<file path="config.mk">
export PLATFORM = ihp-sg13g2
export DESIGN_NAME = fwd_hazard_scoreboard
export DESIGN_NICKNAME = d
export VERILOG_FILES = /design/src/rtl/pipeline_pkg.sv /design/src/rtl/sb_entry.sv /design/src/rtl/fwd_hazard_scoreboard.sv
export SDC_FILE = /design/constraint.sdc
export NUM_CORES = 1
export LEC_CHECK = 0
export BUFFER_PORTS_ARGS = -buffer_cell sg13g2_buf_2
export CORE_ASPECT_RATIO = 1.1
export CORE_MARGIN = 24
export CORE_UTILIZATION = 40
export DETAILED_ROUTE_END_ITERATION = 16
export PLACE_DENSITY = 0.67
export SETUP_SLACK_MARGIN = 0.2
export SLEW_MARGIN = 20
export SYNTH_ARGS = -nofsm -noshare
export SYNTH_HDL_FRONTEND = slang
export SYNTH_SLANG_ARGS = --single-unit
</file>
<file path="constraint.sdc">
create_clock -name clk -period 3.4 [get_ports clk]
set_input_delay 0.68 -clock clk [delete_from_list [all_inputs] [get_ports clk]]
set_output_delay 0.68 -clock clk [all_outputs]
set_load 0.03 [all_outputs]
</file>
<file path="src/rtl/pipeline_pkg.sv">
// rtl/pipeline_pkg.sv - shared forwarding selects, register constants and scoreboard entry type
package pipeline_pkg;

    localparam logic [1:0] FWD_IDEX  = 2'b00;
    localparam logic [1:0] FWD_MEMWB = 2'b01;
    localparam logic [1:0] FWD_EXMEM = 2'b10;

    localparam int SB_REG_W = 5;
    localparam int SB_LAT_W = 3;

    localparam logic [SB_REG_W-1:0] REG_ZERO = '0;

    typedef struct packed {
        logic                valid;
        logic [SB_REG_W-1:0] rd;
        logic [SB_LAT_W-1:0] cnt;
    } sb_entry_t;

endpackage

</file>
<file path="src/rtl/sb_entry.sv">
// rtl/sb_entry.sv - one scoreboard entry: load, countdown, self-clear and destination compare
module sb_entry #(
    parameter int REG_W   = 5,
    parameter int LAT_W   = 3,
    parameter int NUM_CMP = 3
) (
    input  logic                     clk,
    input  logic                     rst,
    input  logic                     load,
    input  logic [REG_W-1:0]         load_rd,
    input  logic [LAT_W-1:0]         load_cnt,
    input  logic [NUM_CMP*REG_W-1:0] cmp_rd,
    output logic                     valid,
    output logic [NUM_CMP-1:0]       match
);

    typedef struct packed {
        logic             valid;
        logic [REG_W-1:0] rd;
        logic [LAT_W-1:0] cnt;
    } entry_t;

    entry_t q;

    // Load is only requested for an invalid entry, so it never races the countdown.
    always_ff @(posedge clk or posedge rst) begin
        if (rst) begin
            q <= '0;
        end else if (load) begin
            q.valid <= 1'b1;
            q.rd    <= load_rd;
            q.cnt   <= load_cnt;
        end else if (q.valid) begin
            q.cnt <= q.cnt - LAT_W'(1);
            if (q.cnt == LAT_W'(1))
                q.valid <= 1'b0;
        end
    end

    assign valid = q.valid;

    for (genvar c = 0; c < NUM_CMP; c++) begin : g_cmp
        assign match[c] = q.valid && (q.rd == cmp_rd[c*REG_W +: REG_W]);
    end

endmodule

</file>
<file path="src/rtl/fwd_hazard_scoreboard.sv">
// rtl/fwd_hazard_scoreboard.sv - EX operand bypass selects plus multi-cycle producer scoreboard stall
module fwd_hazard_scoreboard
    import pipeline_pkg::*;
#(
    parameter int REG_W   = 5,
    parameter int NUM_SRC = 2,
    parameter int DEPTH   = 4,
    parameter int LAT_W   = 3,
    parameter int CNT_W   = 32
) (
    input  logic                     clk,
    input  logic                     rst,
    input  logic                     issue_valid,
    input  logic                     issue_regwrite,
    input  logic [REG_W-1:0]         issue_rd,
    input  logic [LAT_W-1:0]         issue_lat,
    input  logic [NUM_SRC*REG_W-1:0] id_rs,
    input  logic [NUM_SRC-1:0]       id_rs_used,
    input  logic [NUM_SRC*REG_W-1:0] id_ex_rs,
    input  logic [REG_W-1:0]         ex_mem_rd,
    input  logic                     ex_mem_regwrite,
    input  logic [REG_W-1:0]         mem_wb_rd,
    input  logic                     mem_wb_regwrite,
    output logic [NUM_SRC*2-1:0]     forward,
    output logic                     stall,
    output logic                     sb_full,
    output logic [CNT_W-1:0]         stall_count
);

    localparam int NUM_CMP = NUM_SRC + 1;

    for (genvar i = 0; i < NUM_SRC; i++) begin : g_fwd
        logic [REG_W-1:0] rs;
        assign rs = id_ex_rs[i*REG_W +: REG_W];
        assign forward[i*2 +: 2] =
            (ex_mem_regwrite && ex_mem_rd != REG_ZERO && ex_mem_rd == rs) ? FWD_EXMEM :
            (mem_wb_regwrite && mem_wb_rd != REG_ZERO && mem_wb_rd == rs) ? FWD_MEMWB :
                                                                            FWD_IDEX;
    end

    logic [DEPTH-1:0]   valid_vec;
    logic [DEPTH-1:0]   load_vec;
    logic [NUM_CMP-1:0] match_vec [DEPTH];
    logic [NUM_CMP-1:0] any_match;
    logic               alloc_req;
    logic               alloc_go;
    logic               raw;
    logic               waw;
    logic               found;

    // Slots 0..NUM_SRC-1 compare the ID sources, the last slot compares the issuing rd.
    for (genvar j = 0; j < DEPTH; j++) begin : g_entry
        sb_entry #(
            .REG_W   (REG_W),
            .LAT_W   (LAT_W),
            .NUM_CMP (NUM_CMP)
        ) u_entry (
            .clk      (clk),
            .rst      (rst),
            .load     (load_vec[j]),
            .load_rd  (issue_rd),
            .load_cnt (issue_lat),
            .cmp_rd   ({issue_rd, id_rs}),
            .valid    (valid_vec[j]),
            .match    (match_vec[j])
        );
    end

    assign sb_full   = &valid_vec;
    assign alloc_req = issue_regwrite && issue_rd != REG_ZERO && issue_lat != '0;

    always_comb begin
        any_match = '0;
        for (int j = 0; j < DEPTH; j++)
            any_match = any_match | match_vec[j];
    end

    always_comb begin
        raw = 1'b0;
        for (int i = 0; i < NUM_SRC; i++)
            raw = raw | (id_rs_used[i] && id_rs[i*REG_W +: REG_W] != REG_ZERO && any_match[i]);
    end

    assign waw      = issue_regwrite && issue_rd != REG_ZERO && any_match[NUM_SRC];
    assign stall    = issue_valid && (raw || waw || (sb_full && alloc_req));
    assign alloc_go = issue_valid && !stall && alloc_req;

    // Pre-edge valid bits pick the slot, so an entry freeing this cycle is not reused yet.
    always_comb begin
        load_vec = '0;
        found    = 1'b0;
        for (int j = 0; j < DEPTH; j++) begin
            if (!valid_vec[j] && !found) begin
                load_vec[j] = alloc_go;
                found       = 1'b1;
            end
        end
    end

    always_ff @(posedge clk or posedge rst) begin
        if (rst)
            stall_count <= '0;
        else if (stall && stall_count != '1)
            stall_count <= stall_count + CNT_W'(1);
    end

endmodule

</file>
# After elaboration in Yosys (flattened, before gate mapping)
# Cells that the tools add are included.
dict set report op_classes {
  multipliers 0
  div 0
  n_lt_le_gt_ge 0
  muxes 31
  n_shift 0
  n_eq_ne 21
  n_bitwise 4
  reduce_logical 52
  add_sub_neg 5
}
# cell count
set op_table {}
lappend op_table {{equality test 5 bit} 16}
lappend op_table {{logical AND 1 bit} 33}
lappend op_table {{adder 32 x 1 -> 32 bit, second input constant} 1}
lappend op_table {{inequality test 32 bit, second input constant} 1}
lappend op_table {{nonzero test 5 bit} 5}
lappend op_table {{two-way mux 3 bit} 8}
lappend op_table {{two-way mux 1 bit} 21}
lappend op_table {{equality test 3 x 1 -> 1 bit, second input constant} 4}
lappend op_table {{subtractor 3 x 1 -> 3 bit, second input constant} 4}
lappend op_table {{bitwise OR 3 bit} 3}
lappend op_table {{nonzero test 2 bit} 4}
lappend op_table {{logical NOT 1 bit} 6}
lappend op_table {{two-way mux 2 bit} 2}
lappend op_table {{AND reduction 4 bit} 1}
lappend op_table {{nonzero test 3 bit} 1}
lappend op_table {{logical OR 1 bit} 2}
lappend op_table {{bitwise OR 1 bit} 1}
dict set report word_totals {
  elab_cells 126
  inputBits 46
  mem_bits_ro 0
  out_inout_bits 38
  memories 0
  ram_bits 0
  regBits 68
  latchBits 0
}

# Longest topological paths before layout
# Gate-level depths: netlist of the first run.
dict set report depth {
  depth_word 15
  mapped_depth 10
  depth_no_buf 7
}

# By module
# A second synthesis of the first run with hierarchy kept.
dict set report hier_totals {
  hier_cells 417
  area_unflattened_um2 7449.9
}
# module cells_per_inst seq_area_each_um2 instances area_each_um2
set by_module_without_submodules {}
lappend by_module_without_submodules {sb_entry 52 440.9 4 983.4}
lappend by_module_without_submodules {fwd_hazard_scoreboard 209 1567.6 1 3516.3}

# Worst setup path before layout of the first run
# Ideal clock, no wire load.
dict set report synth_timing {
  path_kind {in2out}
  from {in id_rs[3]}
  to {out stall}
  cell_stages 9
  n_path_buf 3
  arrival_ps 1788
  path_slack_ps 932
  t_required_ps 2720
  path_cell_list {buf_1 or4_1 o21ai_1 inv_1 a221oi_1 buf_4 buf_1 nand2b_1 inv_1}
}
dict set report synth_between {
  elab_chain_cells 10
  elab_cells_between_ends 18
  cone_classes {eq/ne (4); bitwise (4); reduce/logical (10)}
}
# element line
set synth_rtl {}
lappend synth_rtl {{start: declaration} fwd_hazard_scoreboard.sv:17} ;# input logic [NUM_SRC*REG_W-1:0] id_rs,
lappend synth_rtl {{equality test 5 bit} sb_entry.sv:43} ;# assign match[c] = q.valid && (q.rd == cmp_rd[c*REG_W +: REG_W]);
lappend synth_rtl {{logical AND 1 bit} sb_entry.sv:43}
lappend synth_rtl {{bitwise OR 3 bit (3 in series)} fwd_hazard_scoreboard.sv:75} ;# any_match = any_match | match_vec[j];
lappend synth_rtl {{logical AND 1 bit *} fwd_hazard_scoreboard.sv:81} ;# raw = raw | (id_rs_used[i] && id_rs[i*REG_W +: REG_W] != REG_ZERO && any_match[i]);
lappend synth_rtl {{bitwise OR 1 bit *} fwd_hazard_scoreboard.sv:81}
lappend synth_rtl {{logical OR 1 bit * (2 in series)} fwd_hazard_scoreboard.sv:85} ;# assign stall = issue_valid && (raw || waw || (sb_full && alloc_req));
lappend synth_rtl {{logical AND 1 bit *} fwd_hazard_scoreboard.sv:85}
lappend synth_rtl {{end: declaration} fwd_hazard_scoreboard.sv:25} ;# output logic stall,
# Mark *: on every way between the ends. The rest lies on a longest branch, timed or not.

# Worst setup path in the final report of the first run
dict set report layout_timing {
  from {in issue_rd[4]}
  to {out stall}
}
dict set report layout_between {
  elab_chain_cells 9
  elab_cells_between_ends 19
  cone_classes {eq/ne (4); bitwise (3); reduce/logical (12)}
}
# element line
set layout_rtl {}
lappend layout_rtl {{start: declaration} fwd_hazard_scoreboard.sv:15} ;# input logic [REG_W-1:0] issue_rd,
lappend layout_rtl {{equality test 5 bit} sb_entry.sv:43}
lappend layout_rtl {{logical AND 1 bit} sb_entry.sv:43}
lappend layout_rtl {{bitwise OR 3 bit (3 in series)} fwd_hazard_scoreboard.sv:75}
lappend layout_rtl {{logical AND 1 bit} fwd_hazard_scoreboard.sv:84} ;# assign waw = issue_regwrite && issue_rd != REG_ZERO && any_match[NUM_SRC];
lappend layout_rtl {{logical OR 1 bit} fwd_hazard_scoreboard.sv:85}
lappend layout_rtl {{logical OR 1 bit *} fwd_hazard_scoreboard.sv:85}
lappend layout_rtl {{logical AND 1 bit *} fwd_hazard_scoreboard.sv:85}
# Marks and branches as above.

==> results.py, run 1 <==
metrics = {
    "final_layout": {
        "final-seq-area_sq_mm": 0.00333,
        "n_fill_cell": 1135,
        "layout-drive-gt1-share": 0.200,
        "multiInputGateArea_sq_mm": 0.00427,
        "diodes": 0,
        "area_delta_synth_final_pct": 16.8,
        "design_area_sq_mm": 0.00948,
        "nNetsFinal": 615,
    },
    "clock_network": {
        "cts_resized": 0,
        "path_clk_slew_ns": 0.03,
        "clock_latency_ns": 0.29,
        "h-tree-depth": 4,
        "cts_buffers": 17,
        "root_buffer": "buf_8",
        "cts_setup_buffers": 0,
        "cts_hold_buf": 0,
        "clock_sinks": 68,
        "cts_tree": "built",
        "cts_buffer_depth": 2,
    },
    "setup_path": {
        "cp-end-kind": "output port",
        "cp-start-kind": "input port",
        "critical_path.max_fanout": 6,
        "rrSetupSlack_ns": 1.28,
        "required_ns": 2.72,
        "ff2ff_path_depth": 11,
        "critPathKind": "input port to output port",
        "worstReg2RegStart": "g_entry[2].u_entry.q[5]",
        "r2r-end": "stall_count[7]",
        "crit_arrival_ns": 1.94,
    },
    "global_routing": {
        "grtUsageTotal": 0.0625,
        "grt_pass1_wl_mm": 25.8,
        "grt_max_degree": 17,
        "grt_overflow": 0,
        "grt_pass1_vias": 3760,
        "antenna_found_initial": 0,
    },
    "power": {
        "combPwrFrac": 0.208,
        "seqPwrFrac": 0.484,
        "leakagePower_nw": 683,
        "switching_power_w": 0.000801,
        "clock_power_share": 0.308,
        "powerDensity_mw_per_mm2": 343,
        "switching_share": 0.246,
        "p_int_w": 0.00245,
        "ir_drop_v": 0.00462,
    },
    "sta": {
        "fin_crit_ns": 2.62,
        "hold_viol_final": 0,
        "min_period_over_period": 0.770,
        "drv_fanout": 1,
        "fmax_mhz": 382,
        "setup_ws_ns": 0.782,
        "relSlewSlack": 0.789,
        "rsz0062_at_grt": "false",
        "tns_ns": 0,
        "setup_violations": 0,
        "maxSlewViolCount": 0,
        "tightest_slew_ns": 0.529,
        "fin_hold_ws_ns": 0.287,
        "final.setup_skew_ns": 0.00681,
    },
    "yosys": {
        "syn_inst": 473,
        "synth_area_sq_mm": 0.00812,
        "yosys_warnings": 1,
        "yosysMostFrequentCell": "xor2_1",
        "synth_area_leader_cell": "dfrbpq_1",
        "synth_cell_type_count": 32,
        "ys_ff_latch": 68,
        "synth_ff_type": "dfrbpq_1",
        "synth_common_cells": "xor2_1, dfrbpq_1, nor2_1",
        "synth.top_cell.area_share": 0.410,
        "synthesis.nets": 519,
        "synth_area_leaders": "dfrbpq_1, xor2_1, mux2_1",
        "ys_seq_area_frac": 0.410,
        "avgSynthCellArea_sq_um": 17.2,
    },
    "floorplan": {
        "n_tap_cell": 0,
        "dieArea_sq_mm": 0.0363,
        "pin_count": 84,
        "die_w_um": 184,
        "die_y_um": 197,
        "core_area_sq_mm": 0.0195,
        "initial_core_util": 0.416,
        "num_rows": 38,
    },
    "min_path": {
        "hold_depth": 1,
        "min_to": "stall_count[24]",
        "hold_path_class": "register to register",
        "min-delay-start": "stall_count[24]",
    },
    "placement": {
        "dpl.hpwl_mm": 13.2,
        "placed_cell_area_sq_mm": 0.00867,
        "io_buffers": 83,
        "dp_slack_ns": 0.666,
        "gp_congestion": 0.573,
    },
    "status": {
        "status": "finished with violations",
        "violations": "max-fanout violations",
    },
    "drt": {
        "drt_wl_total_mm": 16.7,
        "dr_total_vias": 3666,
        "drtAntennaViolNets": 0,
        "wire_per_inst_um": 28.8,
        "avgViaCountPerCell": 6.33,
        "dr.pass1.iters": 4,
        "drc": 0,
        "first_iter_violations": 199,
    },
    "flow_run": {
        "max_cap_violations": 0,
    },
}
layer usage:
metal   vias up  share of wire  wire, um  track usage
Metal4        0          0.020       339            0
Metal1     1902              -         -            -
Metal3       84           0.43      7190       0.0959
Metal5        -              0         0            0
Metal2     1680           0.55      9160        0.161
layout by cell type, fill, tap and decap left out, types with 5 or more instances in the layout:
| master | netlist | final |
|---|---|---|
| buf_2 | 12 | 83 |
| nor2_1 | 27 | 27 |
| nand4_1 | 26 | 26 |
| buf_16 | 1 | 16 |
| nand2_1 | 15 | 15 |
| a21oi_1 | 5 | 5 |
| and2_1 | 13 | 13 |
| nand3_1 | 21 | 21 |
| xnor2_1 | 11 | 11 |
| and3_1 | 6 | 6 |
| dfrbpq_1 | 68 | 68 |
| mux2_1 | 25 | 25 |
| nor3_2 | 11 | 11 |
| inv_1 | 16 | 28 |
| a221oi_1 | 5 | 5 |
| o21ai_1 | 12 | 12 |
| xor2_1 | 101 | 101 |
| a22oi_1 | 6 | 6 |
| a21o_1 | 6 | 6 |
| nor3_1 | 15 | 15 |
| nor4_1 | 25 | 25 |
| or4_1 | 6 | 6 |
| buf_1 | 16 | 32 |
| nand2b_1 | 5 | 5 |
power groups by stage:
stage / clock (W) / combinational, W / sequential, W
final: 0.00100 / 0.000677 / 0.00158
after global routing: 0.00105 / 0.000751 / 0.00160
after CTS: 0.00102 / 0.000679 / 0.00158
after detailed placement: 0 / 0.000668 / 0.00159
after global placement: 0 / 0.000650 / 0.00158
after floorplan: 0 / 0.000562 / 0.00153
area by class of cell:
cell class                      count  area share
Multi-Input combinational cell    351       0.450
Clock buffer                       17      0.0790
Clock inverter                     12     0.00689
Inverter                           16     0.00918
Sequential cell                    68       0.351
Timing Repair Buffer              115       0.104
flip-flops by register name, summed over array words and instances, names as in the netlist:
| register | count |
|---|---|
| stall_count | 32 |
| g_entry.u_entry.valid | 4 |
| g_entry.u_entry.q | 32 |
through the flow:
| stage | power, W | cells | utilization |
|---|---|---|---|
| after floorplan | 0.00209 | 473 | - |
| after global placement | 0.00223 | 550 | 0.444 |
| after detailed placement | 0.00225 | 550 | 0.444 |
| after CTS | 0.00327 | 579 | 0.486 |
| after global routing | 0.00341 | 579 | 0.486 |
| final | 0.00326 | 579 | 0.486 |
critical path, stage by stage:
cell and delay, ns:
buf_2 0.07, buf_1 0.18, xor2_1 0.17, nor4_1 0.07
a22oi_1 0.11, nand3_1 0.09, a221oi_1 0.23, nand2b_1 0.17
inv_1 0.05, buf_2 0.11
logic make-up (layout without fill, tap and decap cells):
group / Yosys count / count (layout) / synth area share
AOI/OAI and AO/OA: 34 / 34 / 0.0453
xor gates and xnor gates: 112 / 112 / 0.200
buffers and inverters: 54 / 160 / 0.0646
DFF: 68 / 68 / 0.410
muxes: 25 / 25 / 0.0559
and+or+nand+nor: 180 / 180 / 0.224
how the worst max path moves through the flow:
stage | from | to | cells past startpoint
global route | issue_rd[4] | stall | 10
floorplan | id_rs[3] | stall | 9
finish | issue_rd[4] | stall | 10
CTS | issue_rd[4] | stall | 10
global placement | issue_rd[0] | stall_count[7] | 13
detailed placement | issue_rd[4] | stall_count[7] | 13
Power figures use the tool's default switching activity.
==> run 2: changes to the inputs <==
- clock period: 3.4 -> 2.6 ns (I/O delays scaled with it)
==> run 2 against run 1 <==
  * The flow still finishes with violations (max-fanout violations)
  * Critical endpoint unchanged
  * Highest routed layer unchanged
  * Combinational power grew 31%
  * Largest cell class unchanged
  * First-iteration DRC count down 21%
  * Routed wire length decreased by 0.58%
  * Critical path depth stayed put
  * Final area increased by 0.23%
  * Clock power rose by 31%
  * Global-route usage shrank 0.092 points
  * Via count rose by 1.1%
  * Flip-flop and latch count unchanged
  * Critical path type unchanged
==> results.py, run 2 (synthesized netlist as in run 1, its figures left out) <==
metrics = {
    "min_path": {
        "hold_path_class": "register to register",
        "min-delay-start": "stall_count[3]",
        "hold_depth": 1,
        "min_to": "stall_count[3]",
    },
    "sta": {
        "maxSlewViolCount": 0,
        "setup_violations": 0,
        "rsz0062_at_grt": "false",
        "fin_hold_ws_ns": 0.284,
        "tightest_slew_ns": 0.466,
        "fin_crit_ns": 2.21,
        "fmax_mhz": 452,
        "tns_ns": 0,
        "drv_fanout": 1,
        "min_period_over_period": 0.851,
        "relSlewSlack": 0.814,
        "hold_viol_final": 0,
        "final.setup_skew_ns": 0.00359,
    },
    "clock_network": {
        "clock_latency_ns": 0.29,
        "root_buffer": "buf_8",
        "cts_resized": 0,
        "path_clk_slew_ns": 0.03,
        "cts_setup_buffers": 0,
        "clock_sinks": 68,
        "cts_buffers": 17,
        "cts_hold_buf": 0,
        "cts_buffer_depth": 2,
        "cts_tree": "built",
        "h-tree-depth": 4,
    },
    "power": {
        "ir_drop_v": 0.00647,
        "leakagePower_nw": 684,
        "switching_power_w": 0.00105,
        "powerDensity_mw_per_mm2": 449,
        "clock_power_share": 0.307,
        "seqPwrFrac": 0.485,
        "combPwrFrac": 0.208,
        "p_int_w": 0.00321,
        "switching_share": 0.247,
    },
    "setup_path": {
        "ff2ff_path_depth": 8,
        "rrSetupSlack_ns": 0.65,
        "cp-end-kind": "output port",
        "critPathKind": "input port to output port",
        "required_ns": 2.08,
        "critical_path.max_fanout": 6,
        "crit_arrival_ns": 1.69,
        "worstReg2RegStart": "stall_count[18]",
        "cp-start-kind": "input port",
        "r2r-end": "stall_count[7]",
    },
    "floorplan": {
        "die_y_um": 197,
        "core_area_sq_mm": 0.0195,
        "initial_core_util": 0.416,
        "num_rows": 38,
        "n_tap_cell": 0,
        "dieArea_sq_mm": 0.0363,
        "die_w_um": 184,
        "pin_count": 84,
    },
    "global_routing": {
        "grtUsageTotal": 0.0616,
        "grt_pass1_vias": 3914,
        "grt_overflow": 0,
        "antenna_found_initial": 0,
        "grt_pass1_wl_mm": 25.7,
        "grt_max_degree": 17,
    },
    "flow_run": {
        "max_cap_violations": 0,
    },
    "placement": {
        "gp_congestion": 0.572,
        "dpl.hpwl_mm": 13.3,
        "io_buffers": 83,
        "placed_cells": 553,
    },
    "final_layout": {
        "area_delta_synth_final_pct": 17.0,
        "diodes": 0,
        "final_core_util": 0.487,
        "layoutNonFillerInstCount": 582,
        "n_fill_cell": 1131,
        "layout-drive-gt1-share": 0.199,
        "largestRegisters": "g_entry.u_entry.q x32, stall_count x32, g_entry.u_entry.valid x4",
        "nNetsFinal": 618,
        "mostFrequentLayoutCells": "xor2_1, buf_2, dfrbpq_1, buf_1, inv_1",
        "final_common_cell": "xor2_1",
    },
    "drt": {
        "first_iter_violations": 158,
        "dr_total_vias": 3707,
        "drc": 0,
        "dr.pass1.iters": 4,
        "wire_per_inst_um": 28.5,
        "avgViaCountPerCell": 6.37,
        "drt_wl_total_mm": 16.6,
        "drtAntennaViolNets": 0,
    },
    "status": {
        "violations": "max-fanout violations",
        "status": "finished with violations",
    },
}
-- run 2: changes by cell type in the layout (fill, tap and decap cells not counted), sizes merged --
cell	delta
buf	+3
-- run 2: cell type report --
type                    instances  area, sq um  area share
flip-flops and latches         68         3330       0.350
inverters                      16         87.1     0.00916
multi-input cells             351         4270       0.449
clock inverters                12         65.3     0.00687
repair buffers                118         1010       0.106
clock buffers                  17          749      0.0788
-- run 2: worst max path at each step --
stage	from	to	slack, ns	cells past startpoint
floorplan	id_rs[3]	stall	0.45	9
global placement	issue_rd[0]	stall_count[7]	0.37	12
detailed placement	issue_rd[0]	stall_count[7]	0.30	12
CTS	issue_rd[0]	stall	0.39	10
global route	issue_rd[0]	stall	0.28	10
finish	issue_rd[0]	stall	0.39	10
-- run 2: per-layer routing --
layer	wire [um]	vias up	share of wire	track usage
Metal3	7320	55	0.44	0.0974
Metal1	-	1905	-	-
Metal2	9000	1747	0.54	0.154
Metal4	276	0	0.017	0.00111
Metal5	0	-	0	0
-- run 2: power by group through the flow --
stage | sequential (W) | combinational [W] | clock [W]
floorplan | 0.00200 | 0.000735 | 0
global placement | 0.00207 | 0.000848 | 0
detailed placement | 0.00208 | 0.000876 | 0
CTS | 0.00207 | 0.000886 | 0.00133
global route | 0.00210 | 0.000975 | 0.00137
finish | 0.00207 | 0.000885 | 0.00131
-- run 2: metrics by stage --
| stage | cell area (sq um) | total power, W | setup WS (ns) |
|---|---|---|---|
| 2_1_floorplan | 8120 | 0.00274 | 0.452 |
| 3_3_place_gp | 8690 | 0.00292 | 0.371 |
| 3_5_place_dp | 8690 | 0.00295 | 0.298 |
| 4_1_cts | 9510 | 0.00428 | 0.388 |
| 5_1_grt | 9510 | 0.00445 | 0.283 |
| 6_report | 9510 | 0.00426 | 0.388 |
-- run 2: critical path, cell delays in order --
cell and delay [ns]:
buf_2 0.10, buf_1 0.13, xor2_1 0.12, nor4_1 0.05, a22oi_1 0.11, nand3_1 0.10, a221oi_1 0.24, nand2b_1 0.16
inv_1 0.05, buf_2 0.11
==> run 3: changes to the inputs <==
- CORE_UTILIZATION: 40 -> 55
- PLACE_DENSITY: 0.67 -> 0.86
- clock period: 2.6 -> 2.8 ns (I/O delays scaled with it)
==> run 3 against run 2 <==
  * Global-route usage rose by 1.8 points
  * Clock skew grew 0.0047 ns
  * Combinational power is 5.5% lower
  * The run still ends with max-fanout violations unresolved
  * Highest routed layer unchanged
  * Largest power group unchanged
==> results.py, run 3 (synthesized netlist as in run 1, its figures left out) <==
metrics = {
    "final_layout": {
        "final_common_cell": "xor2_1",
        "n_fill_cell": 731,
        "diodes": 0,
        "mostFrequentLayoutCells": "xor2_1, buf_2, dfrbpq_1, buf_1, inv_1",
        "largestRegisters": "g_entry.u_entry.q x32, stall_count x32, g_entry.u_entry.valid x4",
        "area_delta_synth_final_pct": 12.5,
        "nNetsFinal": 616,
        "layout-drive-gt1-share": 0.203,
    },
    "sta": {
        "tns_ns": 0,
        "setup_ws_ns": 0.494,
        "maxSlewViolCount": 0,
        "fmax_mhz": 434,
        "drv_fanout": 1,
        "final.setup_skew_ns": 0.00832,
        "tightest_slew_ns": 0.495,
        "min_period_over_period": 0.823,
        "rsz0062_at_grt": "false",
        "relSlewSlack": 0.802,
        "hold_viol_final": 0,
        "fin_crit_ns": 2.31,
        "setup_violations": 0,
    },
    "placement": {
        "gp_congestion": 0.575,
        "io_buffers": 83,
        "dpl.hpwl_mm": 13.3,
        "dp_slack_ns": 0.379,
    },
    "setup_path": {
        "cp_slowest_cell": "a221oi_1",
        "cp-end-kind": "output port",
        "cp-start-kind": "input port",
        "worst-path-stages": 10,
        "path_cells": "buf_2, buf_1, xor2_1, nor4_1, a22oi_1, nand3_1, a221oi_1, nand2b_1, inv_1, buf_2",
        "crit_family": "buffers and inverters",
        "rrSetupSlack_ns": 0.81,
        "ff2ff_path_depth": 7,
        "path_buf_inv": 4,
        "cpMostUsedCell": "buf_2",
        "max_stage_delay_ns": 0.22,
        "required_ns": 2.24,
        "critPathKind": "input port to output port",
        "crit_arrival_ns": 1.75,
        "critical_path.max_fanout": 7,
    },
    "clock_network": {
        "cts_tree": "built",
        "clock_latency_ns": 0.33,
        "path_clk_slew_ns": 0.03,
        "h-tree-depth": 4,
        "cts_buffer_depth": 2,
        "root_buffer": "buf_4",
        "clock_sinks": 68,
        "cts_buffers": 17,
        "cts_hold_buf": 0,
        "cts_setup_buffers": 0,
        "cts_resized": 0,
    },
    "power": {
        "ir_drop_v": 0.00856,
        "powerDensity_mw_per_mm2": 381,
        "leakagePower_nw": 383,
        "power_w": 0.00348,
    },
    "status": {
        "violations": "max-fanout violations",
        "status": "finished with violations",
    },
    "global_routing": {
        "grt_pass1_vias": 3849,
        "grt_max_degree": 17,
        "grt_overflow": 0,
        "antenna_found_initial": 0,
        "grt_pass1_wl_mm": 26.3,
        "grtUsageTotal": 0.0798,
    },
    "floorplan": {
        "pin_count": 84,
        "die_w_um": 164,
        "dieArea_sq_mm": 0.0287,
        "core_area_sq_mm": 0.0144,
        "num_rows": 33,
        "initial_core_util": 0.563,
        "die_y_um": 175,
        "n_tap_cell": 0,
    },
    "flow_run": {
        "max_cap_violations": 0,
    },
    "drt": {
        "dr_total_vias": 3809,
        "drt_wl_total_mm": 16.8,
        "dr.pass1.iters": 4,
        "wire_per_inst_um": 29.0,
        "drc": 0,
        "drtAntennaViolNets": 0,
        "first_iter_violations": 220,
        "avgViaCountPerCell": 6.57,
    },
    "min_path": {
        "hold_path_class": "register to register",
        "hold_depth": 1,
    },
}
[run 3: final timing paths]
path / start / to
worst max-delay path: issue_rd[0] / stall
worst min-delay path: stall_count[24] / stall_count[24]
worst max register to register: stall_count[20] / stall_count[2]
worst min register to register: stall_count[24] / stall_count[24]
max in group asynchronous: rst / g_entry[0].u_entry.q[7]
min in group asynchronous: rst / stall_count[2]
[run 3: layer usage]
metal / routed length, um / GRT usage / share of wire
Metal2: 8930 / 0.205 / 0.53
Metal3: 7200 / 0.121 / 0.43
Metal4: 694 / 0.00202 / 0.041
Metal5: 0 / 0 / 0
[run 3: where the power goes]
part	total (W)	internal (W)	switching (W)
clock network	0.000722	0.000443	0.000279
registers	0.00192	0.00169	0.000238
logic	0.000836	0.000425	0.000411
[run 3: worst register-to-register path, delay by kind of cell, from the launching register on]
family | cells | stage delay (ns)
simple gates | 6 | 1.54
xor+xnor | 1 | 0.10
flops | 1 | 0.22
[run 3: per-stage QoR]
step | area, sq um | utilization | std cells | hold slack [ns]
global placement | 8680 | 0.602 | 551 | 0.278
CTS | 9140 | 0.633 | 580 | 0.295
detailed placement | 8680 | 0.602 | 551 | 0.286
floorplan | 8120 | - | 473 | 0.270
finish | 9140 | 0.633 | 580 | 0.292
global route | 9140 | 0.633 | 580 | 0.318
[run 3: layout make-up]
type / count / area [sq um] / share of cell area
repair buffers: 116 / 996 / 0.109
inverters: 16 / 87.1 / 0.00953
flip-flops and latches: 68 / 3330 / 0.365
clock inverters: 12 / 65.3 / 0.00715
clock buffers: 17 / 392 / 0.0429
multi-input cells: 351 / 4270 / 0.467
